This run uses the ASAP7 PDK with modified .lib files. The gates' delay, capacitance and power values were changed, so the results differ from those of the original ASAP7. The other PDK files (.lef, .gds, wire RC) are unchanged.

**config.mk**
```make
export PLATFORM = asap7
export DESIGN_NAME = sdram_pattern_tester
export DESIGN_NICKNAME = d
export VERILOG_FILES = /design/src/rtl/sdram_pattern_tester.sv
export SDC_FILE = /design/constraint.sdc
export NUM_CORES = 1
export LEC_CHECK = 0
export BUFFER_PORTS_ARGS = -buffer_cell BUFx3_ASAP7_75t_R
export CAP_MARGIN = 10
export CORE_MARGIN = 0.75
export CORE_UTILIZATION = 45
export CORNER = TC
export CTS_CLUSTER_DIAMETER = 25
export CTS_CLUSTER_SIZE = 30
export DETAILED_ROUTE_END_ITERATION = 16
export GPL_TIMING_DRIVEN = 0
export PLACE_DENSITY = 0.68
export SYNTH_ARGS = -nofsm -noshare
export SYNTH_HDL_FRONTEND = slang
export SYNTH_SLANG_ARGS = --single-unit
export TC_NLDM_LIB_FILES = /design/modified/asap7sc7p5t_AO_RVT_TT_nldm_211120.lib /design/modified/asap7sc7p5t_INVBUF_RVT_TT_nldm_220122.lib /design/modified/asap7sc7p5t_OA_RVT_TT_nldm_211120.lib /design/modified/asap7sc7p5t_SIMPLE_RVT_TT_nldm_211120.lib /design/modified/asap7sc7p5t_SEQ_RVT_TT_nldm_220123.lib
export TNS_END_PERCENT = 5
```
**constraint.sdc**
```tcl
# times in ps, capacitances in fF
create_clock -name clk -period 320 [get_ports clk]
set_input_delay 16 -clock clk [delete_from_list [all_inputs] [get_ports clk]]
set_output_delay 16 -clock clk [all_outputs]
set_load 0.5 [all_outputs]
```
**src/rtl/sdram_pattern_tester.sv**
```systemverilog
// rtl/sdram_pattern_tester.sv - SDRAM write-then-readback pattern tester
//
// Writes a pattern to every word address, reads it all back, and compares each word.
// Optional feature macro: SDRAM_TESTER_LFSR_EN (mode 2 = Galois LFSR pattern).
// Without the macro, mode 2 falls back to the address pattern of mode 0.
//
// Ports:
//   clk, reset            sole clock; synchronous active-high reset
//   start, mode[1:0]      begin-test pulse; pattern select, sampled at start
//   busy, done, pass      running; finished (sticky); finished with no errors
//   error_address/expected/actual   first mismatch capture
//   error_count[15:0]     saturating mismatch count
//   command[1:0]          0 idle, 1 write, 2 read (to memory controller)
//   data_address, data_write        word address and write data
//   data_read, data_read_valid      read data, one valid pulse per word
//   data_write_done                 one pulse per written word
module sdram_pattern_tester #(
  parameter int ADDR_WIDTH    = 22,
  parameter int DATA_WIDTH    = 16,
  parameter int BURST_LENGTH  = 1,
  parameter int STOP_ON_ERROR = 1
) (
  input  logic                  clk,
  input  logic                  reset,
  input  logic                  start,
  input  logic [1:0]            mode,
  output logic                  busy,
  output logic                  done,
  output logic                  pass,
  output logic [ADDR_WIDTH-1:0] error_address,
  output logic [DATA_WIDTH-1:0] error_expected,
  output logic [DATA_WIDTH-1:0] error_actual,
  output logic [15:0]           error_count,
  output logic [1:0]            command,
  output logic [ADDR_WIDTH-1:0] data_address,
  output logic [DATA_WIDTH-1:0] data_write,
  input  logic [DATA_WIDTH-1:0] data_read,
  input  logic                  data_read_valid,
  input  logic                  data_write_done
);

  typedef enum logic [2:0] {
    IDLE   = 3'd0,
    WRITE  = 3'd1,
    WR_GAP = 3'd2,
    READ   = 3'd3,
    RD_GAP = 3'd4,
    FINISH = 3'd5
  } state_t;

  localparam int                    EW        = ADDR_WIDTH + DATA_WIDTH;
  localparam logic [EW-1:0]         DW_EXT    = EW'(DATA_WIDTH);
  localparam logic [3:0]            LAST_BEAT = 4'(BURST_LENGTH - 1);
  localparam logic [ADDR_WIDTH-1:0] LAST_ADDR = '1;
  localparam logic [DATA_WIDTH-1:0] ONE_HOT0  = DATA_WIDTH'(1);

  state_t                  state_q, state_d;
  logic [1:0]              mode_q, mode_d;
  logic [ADDR_WIDTH-1:0]   addr_q, addr_d;
  logic [3:0]              beat_q, beat_d;
  logic                    wrap_q, wrap_d;
  logic                    done_q, done_d;
  logic                    pass_q, pass_d;
  logic [15:0]             err_cnt_q, err_cnt_d;
  logic [ADDR_WIDTH-1:0]   err_addr_q, err_addr_d;
  logic [DATA_WIDTH-1:0]   err_exp_q, err_exp_d;
  logic [DATA_WIDTH-1:0]   err_act_q, err_act_d;

  logic [EW-1:0]           addr_ext;
  logic [EW-1:0]           bit_idx;
  logic [DATA_WIDTH-1:0]   expected;
  logic                    word_done;

`ifdef SDRAM_TESTER_LFSR_EN
  // Galois feedback masks: bit (tap-1) set for each tap of a maximal-length polynomial.
  function automatic logic [31:0] lfsr_taps(input int w);
    logic [31:0] t;
    case (w)
      8:       t = 32'h0000_00B8;
      9:       t = 32'h0000_0110;
      10:      t = 32'h0000_0240;
      11:      t = 32'h0000_0500;
      12:      t = 32'h0000_0829;
      13:      t = 32'h0000_100D;
      14:      t = 32'h0000_2015;
      15:      t = 32'h0000_6000;
      16:      t = 32'h0000_D008;
      17:      t = 32'h0001_2000;
      18:      t = 32'h0002_0400;
      19:      t = 32'h0004_0023;
      20:      t = 32'h0009_0000;
      21:      t = 32'h0014_0000;
      22:      t = 32'h0030_0000;
      23:      t = 32'h0042_0000;
      24:      t = 32'h00E1_0000;
      25:      t = 32'h0120_0000;
      26:      t = 32'h0200_0023;
      27:      t = 32'h0400_0013;
      28:      t = 32'h0900_0000;
      29:      t = 32'h1400_0000;
      30:      t = 32'h2000_0029;
      31:      t = 32'h4800_0000;
      default: t = 32'h8020_0003;
    endcase
    return t;
  endfunction

  localparam logic [31:0]           LFSR_TAPS = lfsr_taps(DATA_WIDTH);
  localparam logic [DATA_WIDTH-1:0] LFSR_MASK = LFSR_TAPS[DATA_WIDTH-1:0];
  localparam logic [DATA_WIDTH-1:0] LFSR_SEED = '1;

  logic [DATA_WIDTH-1:0] lfsr_q, lfsr_d;
  logic [DATA_WIDTH-1:0] lfsr_step;

  always_comb begin
    lfsr_step = lfsr_q >> 1;
    if (lfsr_q[0]) begin
      lfsr_step = lfsr_step ^ LFSR_MASK;
    end
  end
`endif

  // Expected word for the current address; mode 2 tracks the LFSR sequence, which
  // stays aligned with the address because both advance once per completed word.
  always_comb begin
    addr_ext = {{DATA_WIDTH{1'b0}}, addr_q};
    bit_idx  = addr_ext % DW_EXT;
    case (mode_q)
      2'd1:    expected = ONE_HOT0 << bit_idx;
      2'd3:    expected = ~addr_ext[DATA_WIDTH-1:0];
`ifdef SDRAM_TESTER_LFSR_EN
      2'd2:    expected = lfsr_q;
`endif
      default: expected = addr_ext[DATA_WIDTH-1:0];
    endcase
  end

  always_comb begin
    state_d    = state_q;
    mode_d     = mode_q;
    addr_d     = addr_q;
    beat_d     = beat_q;
    wrap_d     = wrap_q;
    done_d     = done_q;
    pass_d     = pass_q;
    err_cnt_d  = err_cnt_q;
    err_addr_d = err_addr_q;
    err_exp_d  = err_exp_q;
    err_act_d  = err_act_q;
    word_done  = 1'b0;
`ifdef SDRAM_TESTER_LFSR_EN
    lfsr_d     = lfsr_q;
`endif

    case (state_q)
      IDLE, FINISH: begin
        if (start) begin
          state_d    = WRITE;
          mode_d     = mode;
          addr_d     = '0;
          beat_d     = '0;
          wrap_d     = 1'b0;
          done_d     = 1'b0;
          pass_d     = 1'b0;
          err_cnt_d  = '0;
          err_addr_d = '0;
          err_exp_d  = '0;
          err_act_d  = '0;
`ifdef SDRAM_TESTER_LFSR_EN
          lfsr_d     = LFSR_SEED;
`endif
        end
      end
      WRITE: begin
        word_done = data_write_done;
      end
      WR_GAP: begin
        if (wrap_q) begin
          state_d = READ;
          wrap_d  = 1'b0;
`ifdef SDRAM_TESTER_LFSR_EN
          lfsr_d  = LFSR_SEED;
`endif
        end else begin
          state_d = WRITE;
        end
      end
      READ: begin
        word_done = data_read_valid;
        if (data_read_valid && (data_read != expected)) begin
          if (err_cnt_q == 16'd0) begin
            err_addr_d = addr_q;
            err_exp_d  = expected;
            err_act_d  = data_read;
          end
          if (err_cnt_q != 16'hFFFF) begin
            err_cnt_d = err_cnt_q + 16'd1;
          end
        end
      end
      RD_GAP: begin
        if (wrap_q || ((STOP_ON_ERROR != 0) && (err_cnt_q != 16'd0))) begin
          state_d = FINISH;
          wrap_d  = 1'b0;
          done_d  = 1'b1;
          pass_d  = (err_cnt_q == 16'd0);
        end else begin
          state_d = READ;
        end
      end
      default: begin
        state_d = IDLE;
      end
    endcase

    // A burst also closes early at the top address so the phase never runs past the wrap.
    if (word_done) begin
      addr_d = addr_q + 1'b1;
`ifdef SDRAM_TESTER_LFSR_EN
      lfsr_d = lfsr_step;
`endif
      if (addr_q == LAST_ADDR) begin
        wrap_d = 1'b1;
      end
      if ((beat_q == LAST_BEAT) || (addr_q == LAST_ADDR)) begin
        beat_d  = '0;
        state_d = (state_q == WRITE) ? WR_GAP : RD_GAP;
      end else begin
        beat_d = beat_q + 4'd1;
      end
    end
  end

  always_ff @(posedge clk) begin
    if (reset) begin
      state_q    <= IDLE;
      mode_q     <= '0;
      addr_q     <= '0;
      beat_q     <= '0;
      wrap_q     <= 1'b0;
      done_q     <= 1'b0;
      pass_q     <= 1'b0;
      err_cnt_q  <= '0;
      err_addr_q <= '0;
      err_exp_q  <= '0;
      err_act_q  <= '0;
`ifdef SDRAM_TESTER_LFSR_EN
      lfsr_q     <= '1;
`endif
    end else begin
      state_q    <= state_d;
      mode_q     <= mode_d;
      addr_q     <= addr_d;
      beat_q     <= beat_d;
      wrap_q     <= wrap_d;
      done_q     <= done_d;
      pass_q     <= pass_d;
      err_cnt_q  <= err_cnt_d;
      err_addr_q <= err_addr_d;
      err_exp_q  <= err_exp_d;
      err_act_q  <= err_act_d;
`ifdef SDRAM_TESTER_LFSR_EN
      lfsr_q     <= lfsr_d;
`endif
    end
  end

  always_comb begin
    command = 2'd0;
    if (state_q == WRITE) begin
      command = 2'd1;
    end else if (state_q == READ) begin
      command = 2'd2;
    end
  end

  assign busy           = (state_q == WRITE) || (state_q == WR_GAP) ||
                          (state_q == READ)  || (state_q == RD_GAP);
  assign done           = done_q;
  assign pass           = pass_q;
  assign error_count    = err_cnt_q;
  assign error_address  = err_addr_q;
  assign error_expected = err_exp_q;
  assign error_actual   = err_act_q;
  assign data_address   = addr_q;
  assign data_write     = (state_q == WRITE) ? expected : '0;

endmodule
```
**asap7_excerpts/config.mk**
```make
# From asap7/config.mk (excerpt)
# A value set with ?= is a default, which the design's own settings replace.
export DONT_USE_CELLS          = *x1p*_ASAP7* *xp*_ASAP7*
export DONT_USE_CELLS          += SDF* ICG*
export IO_PLACER_H             ?= M4
export IO_PLACER_V             ?= M5
export PLACE_DENSITY ?= 0.60
export MIN_ROUTING_LAYER       ?= M2
export MIN_CLK_ROUTING_LAYER   ?= M4
export MAX_ROUTING_LAYER       ?= M7
```
**asap7_excerpts/tech.lef**
```lef
# From asap7/lef/asap7_tech_1x_201209.lef (excerpt)
LAYER M1
  TYPE ROUTING ;
  DIRECTION VERTICAL ;
  PITCH 0.036 ;
  WIDTH 0.018 ;
END M1
LAYER M2
  TYPE ROUTING ;
  DIRECTION HORIZONTAL ;
  WIDTH 0.018 ;
  PITCH 0.045 0.036 ;
END M2
LAYER M3
  TYPE ROUTING ;
  DIRECTION VERTICAL ;
  PITCH 0.036 ;
  WIDTH 0.018 ;
END M3
LAYER M4
  TYPE ROUTING ;
  DIRECTION HORIZONTAL ;
  PITCH 0.048 ;
  WIDTH 0.024 ;
END M4
LAYER M5
  TYPE ROUTING ;
  DIRECTION VERTICAL ;
  PITCH 0.048 ;
  WIDTH 0.024 ;
END M5
LAYER M6
  TYPE ROUTING ;
  DIRECTION HORIZONTAL ;
  PITCH 0.064 ;
  WIDTH 0.032 ;
END M6
LAYER M7
  TYPE ROUTING ;
  DIRECTION VERTICAL ;
  PITCH 0.064 ;
  WIDTH 0.032 ;
  TYPE ROUTING ;
  DIRECTION VERTICAL ;
END M7
# From asap7/lef/asap7sc7p5t_28_R_1x_220121a.lef (excerpt)
SITE asap7sc7p5t
  CLASS CORE ;
  SIZE 0.054 BY 0.270 ;
END asap7sc7p5t
```
**asap7_excerpts/setRC.tcl**
```tcl
# From asap7/setRC.tcl (excerpt)
# kohm/um and fF/um, for estimates until the routed wires are extracted.
set_layer_rc -layer M2 -resistance 4.62311E-02 -capacitance 1.84542E-01
set_layer_rc -layer M3 -resistance 3.63251E-02 -capacitance 1.53955E-01
set_layer_rc -layer M4 -resistance 2.03083E-02 -capacitance 1.89434E-01
set_layer_rc -layer M5 -resistance 1.93005E-02 -capacitance 1.71593E-01
set_layer_rc -layer M6 -resistance 1.18619E-02 -capacitance 1.76146E-01
set_layer_rc -layer M7 -resistance 1.25311E-02 -capacitance 1.47030E-01
set_wire_rc -signal -resistance 3.23151E-02 -capacitance 1.73323E-01
set_wire_rc -clock -resistance 5.13971E-02 -capacitance 1.44549E-01
```
**asap7_excerpts/modified/cells.lib**
```liberty
/* Modified .lib (not the original ASAP7 values) */
/* Excerpt of the modified library that the flow read. Cells: for some kinds of gate, the type with
   the most instances after synthesis of the first run. Some cells of the worst setup path after
   layout of the first run are included. Some of that path's arcs have their delay table, with only
   the index points near the path's slews and loads. Where several tables fit an arc's edges, the
   slowest sets its delay; tables that set no delay on this path are left out. The other tables are
   samples, cut to their first index points. All files have the units and conditions of the first.
   Everything else is left out. */
/* /design/modified/asap7sc7p5t_AO_RVT_TT_nldm_211120.lib (modified) */
library (asap7sc7p5t_AO_RVT_TT_nldm_211120) {
  delay_model : table_lookup;
  capacitive_load_unit (1,ff);
  leakage_power_unit : "1pW";
  time_unit : "1ps";
  voltage_unit : "1V";
  input_threshold_pct_fall : 50;
  input_threshold_pct_rise : 50;
  nom_voltage : 0.7;
  output_threshold_pct_fall : 50;
  output_threshold_pct_rise : 50;
  slew_lower_threshold_pct_fall : 10;
  slew_lower_threshold_pct_rise : 10;
  slew_upper_threshold_pct_fall : 90;
  slew_upper_threshold_pct_rise : 90;
  lu_table_template (delay_template_7x7_x1) {
    variable_1 : input_net_transition;
    variable_2 : total_output_net_capacitance;
  }
  cell (AO21x1_ASAP7_75t_R) {
    area : 0.08748;
    leakage_power () {
      value : 110.413;
    }
    pin (Y) {
      direction : output;
      function : "(A1 * A2) + (B)";
      max_capacitance : 46.08;
    }
    pin (A1) {
      direction : input;
      capacitance : 0.505983;
    }
    pin (A2) {
      direction : input;
      capacitance : 0.518718;
    }
    pin (B) {
      direction : input;
      capacitance : 0.519371;
    }
  }
  cell (AO221x1_ASAP7_75t_R) {
    area : 0.1458;
    pin (Y) {
      direction : output;
      function : "(A1 * A2) + (B1 * B2) + (C)";
      max_capacitance : 46.08;
      timing () {
        related_pin : "B2";
        timing_sense : positive_unate;
        timing_type : combinational;
        when : "(A1 * !A2 * B1 * !C)";
        cell_rise (delay_template_7x7_x1) {
          index_1 ("40, 80");
          index_2 ("1.44, 2.88, 5.76");
          values ( \
            "21.4129, 25.526, 32.999", \
            "25.2755, 29.4806, 37.0418" \
          );
        }
      }
    }
    pin (A1) {
      direction : input;
      capacitance : 0.429438;
    }
    pin (A2) {
      direction : input;
      capacitance : 0.398221;
    }
    pin (B1) {
      direction : input;
      capacitance : 0.471231;
    }
    pin (B2) {
      direction : input;
      capacitance : 0.441308;
    }
    pin (C) {
      direction : input;
      capacitance : 0.438309;
    }
  }
}
/* /design/modified/asap7sc7p5t_INVBUF_RVT_TT_nldm_220122.lib (modified) */
library (asap7sc7p5t_INVBUF_RVT_TT_nldm_211120) {
  lu_table_template (delay_template_7x7_x1) {
    variable_1 : input_net_transition;
    variable_2 : total_output_net_capacitance;
  }
  cell (BUFx2_ASAP7_75t_R) {
    area : 0.0729;
    leakage_power () {
      value : 84.5841;
    }
    pin (Y) {
      direction : output;
      function : "A";
      max_capacitance : 92.16;
    }
    pin (A) {
      direction : input;
      capacitance : 0.507565;
    }
  }
  cell (BUFx3_ASAP7_75t_R) {
    area : 0.08748;
    pin (Y) {
      direction : output;
      function : "A";
      max_capacitance : 92.16;
      timing () {
        related_pin : "A";
        timing_sense : positive_unate;
        timing_type : combinational;
        cell_fall (delay_template_7x7_x1) {
          index_1 ("5, 10");
          index_2 ("5.76, 11.52");
          values ( \
            "12.6702, 16.3942", \
            "13.6212, 17.3579" \
          );
        }
      }
    }
    pin (A) {
      direction : input;
      capacitance : 0.59811;
    }
  }
  cell (INVx1_ASAP7_75t_R) {
    area : 0.04374;
    leakage_power () {
      value : 49.624;
    }
    pin (Y) {
      direction : output;
      function : "!A";
      max_capacitance : 46.08;
    }
    pin (A) {
      direction : input;
      capacitance : 0.588932;
    }
  }
  cell (INVx2_ASAP7_75t_R) {
    area : 0.05832;
    pin (Y) {
      direction : output;
      function : "!A";
      max_capacitance : 92.16;
      timing () {
        related_pin : "A";
        timing_sense : negative_unate;
        timing_type : combinational;
        cell_rise (delay_template_7x7_x1) {
          index_1 ("10, 20");
          index_2 ("5.76, 11.52");
          values ( \
            "10.8421, 18.158", \
            "13.2995, 20.5523" \
          );
        }
      }
    }
    pin (A) {
      direction : input;
      capacitance : 1.13317;
    }
  }
}
/* /design/modified/asap7sc7p5t_OA_RVT_TT_nldm_211120.lib (modified) */
library (asap7sc7p5t_OA_RVT_TT_nldm_211120) {
  lu_table_template (delay_template_7x7_x1) {
    variable_1 : input_net_transition;
    variable_2 : total_output_net_capacitance;
  }
  power_lut_template (power_template_7x7_x1) {
    variable_1 : input_transition_time;
    variable_2 : total_output_net_capacitance;
  }
  cell (OA21x2_ASAP7_75t_R) {
    area : 0.10206;
    leakage_power () {
      value : 128.032;
    }
    pin (Y) {
      direction : output;
      function : "(A1 * B) + (A2 * B)";
      max_capacitance : 92.16;
      timing () {
        related_pin : "A1";
        timing_sense : positive_unate;
        timing_type : combinational;
        cell_rise (delay_template_7x7_x1) {
          index_1 ("10, 20");
          index_2 ("1.44, 2.88");
          values ( \
            "16.9137, 19.6702", \
            "19.3896, 22.1042" \
          );
        }
      }
      internal_power () {
        related_pin : "B";
        when : "(!A1 * A2)";
        rise_power (power_template_7x7_x1) {
          index_1 ("5, 10, 20");
          index_2 ("1.44, 2.88");
          values ( \
            "0.114993, 0.12055", \
            "0.112542, 0.117931", \
            "0.109771, 0.112267" \
          );
        }
      }
    }
    pin (A1) {
      direction : input;
      capacitance : 0.427107;
    }
    pin (A2) {
      direction : input;
      capacitance : 0.450366;
    }
    pin (B) {
      direction : input;
      capacitance : 0.440944;
    }
  }
}
/* /design/modified/asap7sc7p5t_SIMPLE_RVT_TT_nldm_211120.lib (modified) */
library (asap7sc7p5t_SIMPLE_RVT_TT_nldm_211120) {
  lu_table_template (delay_template_7x7_x1) {
    variable_1 : input_net_transition;
    variable_2 : total_output_net_capacitance;
  }
  power_lut_template (power_template_7x7_x1) {
    variable_1 : input_transition_time;
    variable_2 : total_output_net_capacitance;
  }
  cell (AND3x1_ASAP7_75t_R) {
    area : 0.08748;
    leakage_power () {
      value : 97.7372;
    }
    pin (Y) {
      direction : output;
      function : "(A * B * C)";
      max_capacitance : 46.08;
      internal_power () {
        related_pin : "C";
        rise_power (power_template_7x7_x1) {
          index_1 ("5, 10, 20");
          index_2 ("0.72, 1.44, 2.88");
          values ( \
            "0.0846118, 0.0883027, 0.0922698", \
            "0.0818294, 0.0853512, 0.089342", \
            "0.0777275, 0.0809228, 0.0829052" \
          );
        }
      }
    }
    pin (A) {
      direction : input;
      capacitance : 0.560267;
    }
    pin (B) {
      direction : input;
      capacitance : 0.525364;
    }
    pin (C) {
      direction : input;
      capacitance : 0.524675;
    }
  }
  cell (AND4x1_ASAP7_75t_R) {
    area : 0.10206;
    pin (Y) {
      direction : output;
      function : "(A * B * C * D)";
      max_capacitance : 46.08;
      timing () {
        related_pin : "C";
        timing_sense : positive_unate;
        timing_type : combinational;
        cell_rise (delay_template_7x7_x1) {
          index_1 ("20, 40");
          index_2 ("2.88, 5.76");
          values ( \
            "42.232, 54.2672", \
            "45.5804, 57.6606" \
          );
        }
      }
    }
    pin (A) {
      direction : input;
      capacitance : 0.564889;
    }
    pin (B) {
      direction : input;
      capacitance : 0.524895;
    }
    pin (C) {
      direction : input;
      capacitance : 0.521839;
    }
    pin (D) {
      direction : input;
      capacitance : 0.53939;
    }
  }
  cell (NAND2x1_ASAP7_75t_R) {
    area : 0.08748;
    leakage_power () {
      value : 52.9166;
    }
    pin (Y) {
      direction : output;
      function : "(!A) + (!B)";
      max_capacitance : 46.08;
      timing () {
        related_pin : "A";
        timing_sense : negative_unate;
        timing_type : combinational;
        cell_rise (delay_template_7x7_x1) {
          index_1 ("5, 10");
          index_2 ("0.72, 1.44, 2.88");
          values ( \
            "8.40545, 10.8065, 15.4895", \
            "9.79493, 12.2747, 16.9421" \
          );
        }
      }
    }
    pin (A) {
      direction : input;
      capacitance : 0.762441;
    }
    pin (B) {
      direction : input;
      capacitance : 0.762555;
    }
  }
  cell (NOR2x1_ASAP7_75t_R) {
    area : 0.08748;
    leakage_power () {
      value : 70.574;
    }
    pin (Y) {
      direction : output;
      function : "(!A * !B)";
      max_capacitance : 46.08;
    }
    pin (A) {
      direction : input;
      capacitance : 0.841142;
    }
    pin (B) {
      direction : input;
      capacitance : 0.854431;
    }
  }
  cell (NOR3x1_ASAP7_75t_R) {
    area : 0.16038;
    pin (Y) {
      direction : output;
      function : "(!A * !B * !C)";
      max_capacitance : 46.08;
      timing () {
        related_pin : "B";
        timing_sense : negative_unate;
        timing_type : combinational;
        cell_rise (delay_template_7x7_x1) {
          index_1 ("10, 20");
          index_2 ("1.44, 2.88");
          values ( \
            "13.809, 18.8604", \
            "16.1257, 21.216" \
          );
        }
      }
    }
    pin (A) {
      direction : input;
      capacitance : 1.10531;
    }
    pin (B) {
      direction : input;
      capacitance : 1.0737;
    }
    pin (C) {
      direction : input;
      capacitance : 1.03757;
    }
  }
  cell (OR3x1_ASAP7_75t_R) {
    area : 0.08748;
    leakage_power () {
      value : 55.3204;
    }
    pin (Y) {
      direction : output;
      function : "(A) + (B) + (C)";
      max_capacitance : 46.08;
    }
    pin (A) {
      direction : input;
      capacitance : 0.496868;
    }
    pin (B) {
      direction : input;
      capacitance : 0.464572;
    }
    pin (C) {
      direction : input;
      capacitance : 0.464812;
    }
  }
  cell (OR5x2_ASAP7_75t_R) {
    area : 0.13122;
    pin (Y) {
      direction : output;
      function : "(A) + (B) + (C) + (D) + (E)";
      max_capacitance : 92.16;
      timing () {
        related_pin : "A";
        timing_sense : positive_unate;
        timing_type : combinational;
        cell_fall (delay_template_7x7_x1) {
          index_1 ("5, 10");
          index_2 ("1.44, 2.88");
          values ( \
            "36.3049, 40.3167", \
            "36.9652, 41.0392" \
          );
        }
      }
    }
    pin (A) {
      direction : input;
      capacitance : 0.434368;
    }
    pin (B) {
      direction : input;
      capacitance : 0.394362;
    }
    pin (C) {
      direction : input;
      capacitance : 0.392813;
    }
    pin (D) {
      direction : input;
      capacitance : 0.394088;
    }
    pin (E) {
      direction : input;
      capacitance : 0.425202;
    }
  }
  cell (XNOR2x2_ASAP7_75t_R) {
    area : 0.16038;
    leakage_power () {
      value : 264.921;
    }
    pin (Y) {
      direction : output;
      function : "(A * B) + (!A * !B)";
      max_capacitance : 92.16;
    }
    pin (A) {
      direction : input;
      capacitance : 0.885116;
    }
    pin (B) {
      direction : input;
      capacitance : 0.855717;
    }
  }
  cell (XOR2x2_ASAP7_75t_R) {
    area : 0.16038;
    pin (Y) {
      direction : output;
      function : "(A * !B) + (!A * B)";
      max_capacitance : 92.16;
      timing () {
        related_pin : "B";
        timing_sense : negative_unate;
        timing_type : combinational;
        when : "A";
        cell_fall (delay_template_7x7_x1) {
          index_1 ("20, 40");
          index_2 ("1.44, 2.88");
          values ( \
            "23.6245, 25.9871", \
            "26.2541, 28.6169" \
          );
        }
      }
    }
    pin (A) {
      direction : input;
      capacitance : 0.837962;
    }
    pin (B) {
      direction : input;
      capacitance : 0.884548;
    }
  }
}
/* /design/modified/asap7sc7p5t_SEQ_RVT_TT_nldm_220123.lib (modified) */
library (asap7sc7p5t_SEQ_RVT_TT_nldm_220123) {
  lu_table_template (delay_template_7x7) {
    variable_1 : input_net_transition;
    variable_2 : total_output_net_capacitance;
  }
  power_lut_template (passive_power_template_7x1) {
    variable_1 : input_transition_time;
  }
  cell (DFFHQNx1_ASAP7_75t_R) {
    area : 0.2916;
    leakage_power () {
      value : 170.005;
    }
    pin (QN) {
      direction : output;
      function : "IQN";
      max_capacitance : 46.08;
      timing () {
        related_pin : "CLK";
        timing_sense : non_unate;
        timing_type : rising_edge;
        cell_fall (delay_template_7x7) {
          index_1 ("5, 10, 20");
          index_2 ("0.72, 1.44");
          values ( \
            "25.876, 28.8586", \
            "26.8671, 29.8489", \
            "28.7318, 31.7145" \
          );
        }
      }
    }
    pin (CLK) {
      direction : input;
      capacitance : 0.346557;
      internal_power () {
        when : "(!D * !QN)";
        fall_power (passive_power_template_7x1) {
          index_1 ("5, 10, 20");
          values ( \
            "0.453331, 0.45062, 0.44596" \
          );
        }
      }
    }
    pin (D) {
      direction : input;
      capacitance : 0.40794;
    }
    ff (IQN,IQNN) {
      clocked_on : "CLK";
      next_state : "!D";
    }
  }
}
```
Results with the modified .lib:
; ---- Word level (Yosys, flattened, before mapping)
; Cells that the tools add are included.
[word_totals]
regBits = 104
in_bits = 23
out_inout_bits = 113
word_cells = 94
[op_classes]
n_reduce_logical = 21
mux = 42
n_bitwise = 1
eq_ne = 15
shifts = 1
addsub = 3
[ops]
columns = op, count
row1 = 2-to-1 mux 16 bit, 8
row2 = case mux 16 bit (2 select lines), 4
row3 = 2-to-1 mux 22 bit, 5
row4 = case mux 22 bit (2 select lines), 1
row5 = "adder 22 x 1 -> 22 bit, second input constant", 1
row6 = "equality test 22 bit, second input constant", 1
row7 = "adder 16 x 1 -> 16 bit, second input constant", 1
row8 = logical NOT 16 bit, 1
row9 = 2-to-1 mux 4 bit, 4
row10 = inequality test 16 bit, 1
row11 = "inequality test 16 bit, second input constant", 1
row12 = NOT 16 bit, 1
row13 = nonzero test 16 bit, 1
row14 = "<< shifter 1 x 4 -> 16 bit, first input constant", 1
row15 = 2-to-1 mux 3 bit, 5
row16 = case mux 3 bit (4 select lines), 1
row17 = "inequality test 2 bit, second input constant", 5
row18 = AND reduction 4 bit, 2
row19 = nonzero test 2 bit, 4
row20 = 2-to-1 mux 1 bit, 7
row21 = "equality test 3 x 2 -> 1 bit, second input constant", 2
row22 = "equality test 3 bit, second input constant", 2
row23 = 2-to-1 mux 2 bit, 3
row24 = case mux 1 bit (2 select lines), 3
row25 = 12 further kinds, 18

; ---- Longest topological paths before layout
; Gate-level depths: netlist of the first run.
[depth]
depth_word = 6
depth_mapped = 12
depth_no_buf = 9

; ---- Worst setup path before layout of the first run
; No wires, ideal clock.
[synth_timing]
path_type = register to register
from = reg mode_q[0]
to = reg err_act_q[11], in the netlist error_actual[11]
setup_slack_ps = 53.0
path_stages_with_launch = 12
synth_period_minus_slack_ps = 267.0
required_ps = 312.7
arrival_ps = 259.7
n_path_buf = 2
setup_time_ps = 7.3
path_cell_list = DFFHQNx1 -> INVx1 -> AND4x2 -> AO221x1 -> XOR2x2 -> OR5x2 -> NOR3x1 -> AO21x1 -> BUFx6f -> BUFx6f -> AND3x1 -> OA21x2
[synth_via]
elab_chain_cells = 6
elab_cells_between_ends = 7
classes_between = eq/ne: 4 / mux: 1 / reduce/logical: 2
[synth_rtl]
columns = item, line_no
row1 = from (decl), 58  ; logic [1:0] mode_q, mode_d;
row2 = from (signal assigned), 252  ; mode_q <= mode_d;
row3 = equality test 2 bit or equality test 2 x 1 -> 1 bit (tied branches), 128  ; case (mode_q)
row4 = case mux 16 bit (2 select lines) (*), 128
row5 = inequality test 16 bit (*), 190  ; if (data_read_valid && (data_read != expected)) begin
row6 = logical AND 1 bit (*), 190
row7 = inequality test 2 bit (no line) (*), -
row8 = AND reduction 4 bit (no line) (*), -
row9 = to (signal assigned), 261  ; err_act_q <= err_act_d;
row10 = to (decl), 67  ; logic [DATA_WIDTH-1:0] err_act_q, err_act_d;
; Every way passes the cells marked *; elsewhere a longest branch is shown, timed or not.
; A chain may end at the register's enable or synchronous reset.

; ---- Worst setup path in the final report of the first run
[layout_timing]
from = reg addr_q[2], in the netlist data_address[2]
to = reg err_act_q[0], in the netlist error_actual[0]
[layout_via]
elab_chain_cells = 6
elab_cells_between_ends = 7
classes_between = eq/ne: 2 / shift: 1 / mux: 1 / bitwise: 1 / reduce/logical: 2
[layout_rtl]
columns = item, line_no
row1 = from (decl), 59  ; logic [ADDR_WIDTH-1:0] addr_q, addr_d;
row2 = from (signal assigned), 253  ; addr_q <= addr_d;
row3 = << shifter 1 x 4 -> 16 bit or NOT 16 bit (tied branches), "129, 130"
row4 = case mux 16 bit (2 select lines) (*), 128
row5 = inequality test 16 bit (*), 190
row6 = logical AND 1 bit (*), 190
row7 = inequality test 2 bit (no line) (*), -
row8 = AND reduction 4 bit (no line) (*), -
; Marks and branches as above.

; ---- Cells and area after synthesis of the first run, for the excerpt's cell types
[synth_cells_by_type]
columns = cell, count, area_um2
row1 = INVx1, 127, 5.555
row2 = AND3x1, 107, 9.360
row3 = DFFHQNx1, 104, 30.326
row4 = BUFx2, 65, 4.738
row5 = OA21x2, 61, 6.226
row6 = OR3x1, 48, 4.199
row7 = NOR2x1, 32, 2.799
row8 = AO21x1, 30, 2.624
row9 = AO221x1, 13, 1.895
row10 = NAND2x1, 13, 1.137
row11 = AND4x1, 11, 1.123
row12 = XNOR2x2, 10, 1.604
row13 = XOR2x2, 5, 0.802
row14 = BUFx3, 4, 0.350
row15 = NOR3x1, 3, 0.481
row16 = INVx2, 3, 0.175
row17 = OR5x2, 1, 0.131
row18 = other types (25), 179, 20.383
row19 = all cells, 816, 93.910

; ---- Cell delays on the worst setup path of the routed design of the first run
; With extracted wires. A load is pins plus wire; the timer also models wire resistance, so a delay can differ from the table's value at that load.
[layout_path_start]
path_type = register to register
launch_clk_at_ps = 35.9
[layout_arcs]
columns = cell, arc, edges, input_wire_delay_ps, in_slew_ps, output_load_fF, arc_delay_ps, out_arrival_ps
row1 = DFFHQNx1, CLK -> QN, rise -> fall, 0.0, 16.6, 0.61, 27.6, 63.5
row2 = BUFx3, A -> Y, fall -> fall, 0.0, 9.9, 7.69, 14.1, 77.6
row3 = INVx2, A -> Y, fall -> rise, 1.5, 14.1, 7.96, 13.9, 93.1
row4 = AND4x1, C -> Y, rise -> rise, 1.4, 25.8, 4.16, 48.2, 142.6
row5 = AO221x1, B2 -> Y, rise -> rise, 0.4, 44.4, 3.80, 28.0, 171.0
row6 = XOR2x2, B -> Y, rise -> fall, 0.6, 25.9, 0.65, 23.1, 194.7
row7 = OR5x2, A -> Y, fall -> fall, 0.1, 7.2, 1.31, 36.2, 231.0
row8 = NOR3x1, B -> Y, fall -> rise, 0.1, 14.6, 2.56, 18.6, 249.7
row9 = AO21x1, A2 -> Y, rise -> rise, 0.5, 26.7, 1.16, 15.5, 265.7
row10 = BUFx6f, A -> Y, rise -> rise, 0.0, 9.4, 9.99, 11.3, 277.0
row11 = BUFx6f, A -> Y, rise -> rise, 0.3, 11.8, 7.61, 11.2, 288.6
row12 = AND3x1, C -> Y, rise -> rise, 1.0, 9.7, 0.91, 24.7, 314.2
row13 = OA21x2, A1 -> Y, rise -> rise, 0.1, 14.1, 0.53, 16.2, 330.5
[layout_capture]
arrival_ps = 330.6
required_ps = 348.4
setup_slack_ps = 17.8

Results with the modified .lib:
==> summary.txt, run 1 <==
Run status
  • Status: complete, no violations

Setup path
  • Most frequent CP cell: BUFx6f
  • CP max-delay cell: AND4x1
  • Worst path bufs/invs: 4
  • Levels on crit path: 12
  • CP max FO: 10
  • Reg2Reg Launch Point: data_address[2]
  • Critical Path, Cell by Cell: BUFx3, INVx2, AND4x1, AO221x1, XOR2x2, OR5x2, NOR3x1, AO21x1, BUFx6f, BUFx6f, AND3x1, OA21x2
  • Critical path class: flop to flop
  • Worst Setup SP: data_address[2]
  • CP top delay family: simple AND/OR/NAND/NOR gates
  • Worst R2R Setup Slack: 18 ps
  • Worst Path Required: 348 ps
  • Worst R2R Path Depth: 12
  • Critical path endpoint: error_actual[0]
  • Startpoint types: flop
  • Setup crit end kind: flop
  • WP data arrival: 331 ps
  • Crit-path max cell delay: 48 ps
  • R2R Path End: error_actual[0]

Finish
  • Sequential cell area: 30.3 um^2
  • Finished Layout Cells: 1073
  • Nets: 985
  • Multi-input gate area: 51.8 um^2
  • Syn-to-layout area delta: 17.8%
  • Fill count: 1190
  • Final instance area: 111 um^2
  • Commonest non-fill, non-tap cell in the layout: BUFx3
  • Share of layout cells above drive strength 1: 39.7%
  • N_diodes: 0
  • Most frequent cells in the layout: BUFx3 (139), INVx1 (127), AND3x1 (107)

Floorplan
  • I/O Pins: 136
  • Die Ht: 15.9 um
  • Die width: 15.9 um
  • Starting Density: 45.5%
  • Row count: 53
  • Core area: 206 um^2
  • Die area: 254 um^2

Routing
  • Via-to-Cell Ratio: 7.47
  • Drt wl/cell: 2.32 um
  • Final WL: 2490 um
  • DRT Pass-1 Iters: 4
  • Initial drt markers: 179
  • Via count: 8019
  • Post-route ant nets: 0
  • DRC errors left: 0

Clock network
  • H-tree levels: 3
  • Num CTS Buffers: 9
  • Root buf cell: BUFx4
  • Hold-fix buffer count after cts: 0
  • Clock sinks: 104
  • Post-CTS Resized: 0
  • Clk Latency, worst-skew pair: 37 ps
  • CTS clk-pin slew, worst paths: 17 ps
  • Max Buffers Root-to-Sink: 2
  • CTS tree: done
  • Post-CTS setup buffer count: 0

Place
  • DP HPWL: 1930 um
  • Placer Congestion: 0.589
  • Area post-placement: 109 um^2
  • Placed insts: 1057
  • Port bufs: 135

Timing
  • Min Clock Period, post-route: 302 ps
  • Slew HR: 79.9%
  • Final worst path period share: 94.4%
  • Final setup vio count: 0
  • TNS Setup: 0 ps
  • Hold Slack: 3.54 ps
  • Pins Over Slew Limit: 0
  • Clock Skew: 3.23 ps
  • Hold Vio Cnt, Final: 0
  • Worst slew pin tran: 64.2 ps
  • Unrepaired setup endpoints after global routing: false
  • Fmax: 3310 MHz

Power and ir drop
  • PwrDens: 5900 nW/um^2
  • Tot Pwr: 653 uW
  • Lkg Pwr: 0.0900 uW
  • VDD IR-drop max: 0.00209 V

Global route
  • First-pass GRT wire length: 3710 um
  • Vias in the first global route: 7095
  • Grt total ovfl: 0
  • Largest net degree at the start of global routing: 19
  • GR Util All Layers: 11.9%

Logic synthesis
  • Ys flop type: DFFHQNx1
  • Synthesized area per cell: 0.115 um^2
  • Synthesized area: 93.9 um^2
  • Synthesis-stage register bit count: 104
  • Synth area leaders: DFFHQNx1 (32%), AND3x1 (10%), OA21x2 (6.6%)
  • Seq/Total Area, Yosys: 32.3%
  • Share of flip-flops with an asynchronous set or reset: 0%
  • Synth cell types: 42
  • Ys Warns: 1
  • Post-Syn Nets: 839
  • Synth Instances: 816
  • Yosys top cell by area: DFFHQNx1
  • Top cell type's share of synthesized area: 32.3%

Flow run
  • Max-cap viol count: 0

Worst hold path
  • Hold Path Class: primary input to flop
  • Hold Path Stages: 3
==> state kept, by name, indices dropped and copies added (netlist names), 2 cells and up <==
| signal | count |
|---|---|
| state_q | 3 |
| error_actual | 16 |
| error_count | 16 |
| error_expected | 16 |
| mode_q | 2 |
| error_address | 22 |
| beat_q | 4 |
| data_address | 22 |
==> synth_stat cells (all sizes together) (2+ instances only) <==
| master | number |
|---|---|
| AO22 | 16 |
| NAND2 | 13 |
| OR2 | 11 |
| INV | 130 |
| AOI21 | 19 |
| AO222 | 2 |
| AND3 | 107 |
| NAND3 | 3 |
| DFFHQN | 104 |
| OAI21 | 9 |
| AND2 | 43 |
| AO21 | 31 |
| OA211 | 12 |
| AND5 | 2 |
| AOI221 | 4 |
| OR3 | 48 |
| XNOR2 | 10 |
| NOR3 | 3 |
| NOR2 | 33 |
| BUF | 76 |
| OR4 | 18 |
| OA21 | 61 |
| OA22 | 2 |
| OR5 | 6 |
| AND4 | 13 |
| XOR2 | 5 |
| AO32 | 17 |
| AO221 | 13 |
==> layout make-up <==
| class | instances | share of cell area, % |
|---|---|---|
| Clock buffer | 11 | 1.04 |
| Timing Repair Buffer | 135 | 10.7 |
| Buffer | 76 | 5.50 |
| Multi-Input combinational cell | 506 | 46.8 |
| Tap cell | 106 | 2.79 |
| Clock inverter | 5 | 0.606 |
| Sequential cell | 104 | 27.4 |
| Inverter | 130 | 5.18 |
==> how the worst min path moves through the flow <==
stage	from	to
floorplan	start	data_address[10]
global placement	error_address[7]	error_address[7]
detailed placement	error_address[21]	error_address[21]
CTS	start	data_address[10]
global route	start	data_address[10]
finish	start	data_address[10]
==> metal layers <==
metal  GRT usage (%)  wire length, um  part of all wire, %
M2              28.3              968                   39
M4              2.80              266                   11
M6                 0                0                    0
M5              3.03               86                  3.5
M7                 0                0                    0
M3              23.5             1170                   47
==> through the flow <==
step	setup slack, ps	util, %
detailed placement	24.4	52.7
global placement	25.0	52.7
floorplan	53.0	-
finish	17.8	53.6
global route	11.2	53.6
CTS	21.6	53.6
==> worst register-to-register path: cells and delay by family, from the launching register on <==
| kind | cells | stage delay [ps] |
|---|---|---|
| AOI/OAI and AO/OA | 3 | 61 |
| buffers and inverters | 4 | 52 |
| DFF | 1 | 28 |
| and+or+nand+nor | 4 | 130 |
| xor gates and xnor gates | 1 | 24 |
==> cell families after synthesis <==
| logic type | after synthesis | synth area share, % |
|---|---|---|
| AOI/OAI and AO/OA | 191 | 23.3 |
| buffers and inverters | 206 | 12.6 |
| xor gates and xnor gates | 15 | 2.56 |
| DFF | 104 | 32.3 |
| and+or+nand+nor | 300 | 29.3 |
==> report_power, final <==
part | switching (uW) | internal, uW | total [uW]
sequential | 2.77 | 309 | 311
combinational | 100 | 63.3 | 164
clock | 116 | 61.2 | 178
total | 220 | 433 | 653
(Power assumes the default switching activity.)
==> run 2, diff against run 1 <==
--- a/config.mk
+++ b/config.mk
@@ -5,8 +5,10 @@
 export SDC_FILE = /design/constraint.sdc
 export NUM_CORES = 1
 export LEC_CHECK = 0
+export ABC_AREA = 0
 export BUFFER_PORTS_ARGS = -buffer_cell BUFx3_ASAP7_75t_R
 export CAP_MARGIN = 10
+export CORE_ASPECT_RATIO = 1.4
 export CORE_MARGIN = 0.75
 export CORE_UTILIZATION = 45
 export CORNER = TC
Results with the modified .lib:
==> run 2 against run 1 <==
Against the previous run:
- hold slack better by 0.28 ps
- count of clock-buffer cells in the layout up 2
- power up 7.0%
- first-iteration DRC count up 12%
- cell count up 1.9%
- largest power group unchanged
==> summary.txt, run 2 (synthesized netlist as in run 1, its figures left out) <==
Setup path
  • Setup crit end kind: flop
  • WP data arrival: 335 ps
  • Startpoint types: flop
  • Worst Path Required: 349 ps
  • Critical path class: flop to flop
  • CP max FO: 10

Floorplan
  • Die width: 13.7 um
  • Row count: 63
  • Starting Density: 45.4%
  • Core area: 207 um^2
  • Die area: 255 um^2
  • Die Ht: 18.6 um
  • I/O Pins: 136

Flow run
  • Max-cap viol count: 0

Routing
  • Via count: 7876
  • DRC errors left: 0
  • Initial drt markers: 201
  • Final WL: 2550 um
  • Drt wl/cell: 2.34 um
  • Via-to-Cell Ratio: 7.21
  • DRT Pass-1 Iters: 4
  • Post-route ant nets: 0

Timing
  • Pins Over Slew Limit: 0
  • Slew HR: 74.3%
  • Final setup vio count: 0
  • Fmax: 3270 MHz
  • Final worst path period share: 95.5%
  • Clock Skew: 2.81 ps
  • Min Clock Period, post-route: 306 ps
  • Final setup margin: 14.4 ps
  • TNS Setup: 0 ps
  • Worst slew pin tran: 82.1 ps
  • Unrepaired setup endpoints after global routing: false
  • Hold Vio Cnt, Final: 0

Power and ir drop
  • Clock power frac: 31.8%
  • Gate power share: 23.6%
  • Sequential Power Share: 44.6%
  • Internal Power: 478 uW
  • Lkg Pwr: 0.0905 uW
  • Switching fraction of total power: 31.6%
  • PwrDens: 6260 nW/um^2
  • Net switching power: 220 uW
  • VDD IR-drop max: 0.00227 V

Global route
  • Vias in the first global route: 7260
  • Grt total ovfl: 0
  • Largest net degree at the start of global routing: 18
  • GR Layer Usage M3: 28.4%
  • GRT busiest layer: M3
  • M2 usage: 24.5%
  • M4 Use GR: 2.20%
  • First-pass GRT wire length: 3850 um
  • GR Util All Layers: 12.1%

Run status
  • Status: complete, no violations

Finish
  • Most frequent cells in the layout: BUFx3 (139), INVx1 (127), AND3x1 (107)
  • Utilization after layout: 54.0%
  • Commonest non-fill, non-tap cell in the layout: BUFx3
  • Final instance area: 112 um^2
  • Share of layout cells above drive strength 1: 39.7%
  • Syn-to-layout area delta: 18.8%
  • Nets: 985
  • N_diodes: 0

Clock network
  • Clk Latency, worst-skew pair: 36 ps
  • H-tree levels: 3
  • Post-CTS Resized: 0
  • CTS tree: done
  • Hold-fix buffer count after cts: 0
  • Root buf cell: BUFx4
  • Post-CTS setup buffer count: 0
  • CTS clk-pin slew, worst paths: 15 ps
  • Num CTS Buffers: 9
  • Max Buffers Root-to-Sink: 2
  • Clock sinks: 104

Place
  • DP HPWL: 1970 um
  • Area post-placement: 109 um^2
  • Placer Congestion: 0.577
  • Pre-CTS worst setup slack: 22.0 ps
  • Port bufs: 135

Worst hold path
  • Hold Path Class: primary input to flop
==> run 2: changes by cell type in the layout (fill, tap and decap cells not counted) <==
cell / before / now
BUFx2: 65 / 67
BUFx24: 0 / 2
BUFx4f: 2 / 1
BUFx5: 1 / 0
CKINVDCx5p33: 1 / 0
INVx3: 1 / 2
INVx4: 2 / 1
INVx5: 1 / 0
==> run 2: final cells by class <==
type,instances,area [um^2]
Fill cell,1242,95.1
Multi-Input combinational cell,506,51.8
Timing Repair Buffer,135,11.8
Sequential cell,104,30.3
Clock inverter,3,0.233
Inverter,130,5.73
Clock buffer,13,1.94
Buffer,76,6.08
Tap cell,126,3.67
==> run 2: power groups by stage <==
stage | combinational, uW | clock [uW] | sequential [uW]
floorplan | 121 | 0 | 321
global placement | 163 | 0 | 321
detailed placement | 162 | 0 | 321
CTS | 163 | 225 | 312
global route | 171 | 234 | 311
finish | 165 | 223 | 311
==> run 2: critical path, stage by stage (launching register included) <==
cell      delay (ps)
DFFHQNx1          27
BUFx3             14
INVx2             16
AND4x1            45
AO221x1           27
XOR2x2            23
OR5x2             41
NOR3x1            20
AO21x1            16
BUFx6f            11
BUFx6f            12
AND3x1            23
OA21x2            16
==> run 2: worst paths after layout <==
path,to,slack [ps],from,depth (start not counted)
worst max-delay path,error_address[3],14,data_address[2],12
worst min-delay path,data_address[10],4,start,3
worst max register to register,error_address[3],14,data_address[2],12
worst min register to register,error_address[18],38,error_address[18],2
==> run 2: stage by stage <==
stage,total power [uW],hold WS [ps],cells
after global routing,716,1.75,1093
after global placement,484,38.0,1077
after CTS,699,2.54,1093
after detailed placement,484,38.1,1077
final,699,3.82,1093
after floorplan,442,30.1,816
==> run 2: per-layer routing <==
layer / routed length, um / vias to the layer above
M3: 1400 / 445
M2: 902 / 4250
M5: 75 / 0
M1: - / 3086
M6: 0 / 0
M7: 0 / -
M4: 172 / 95
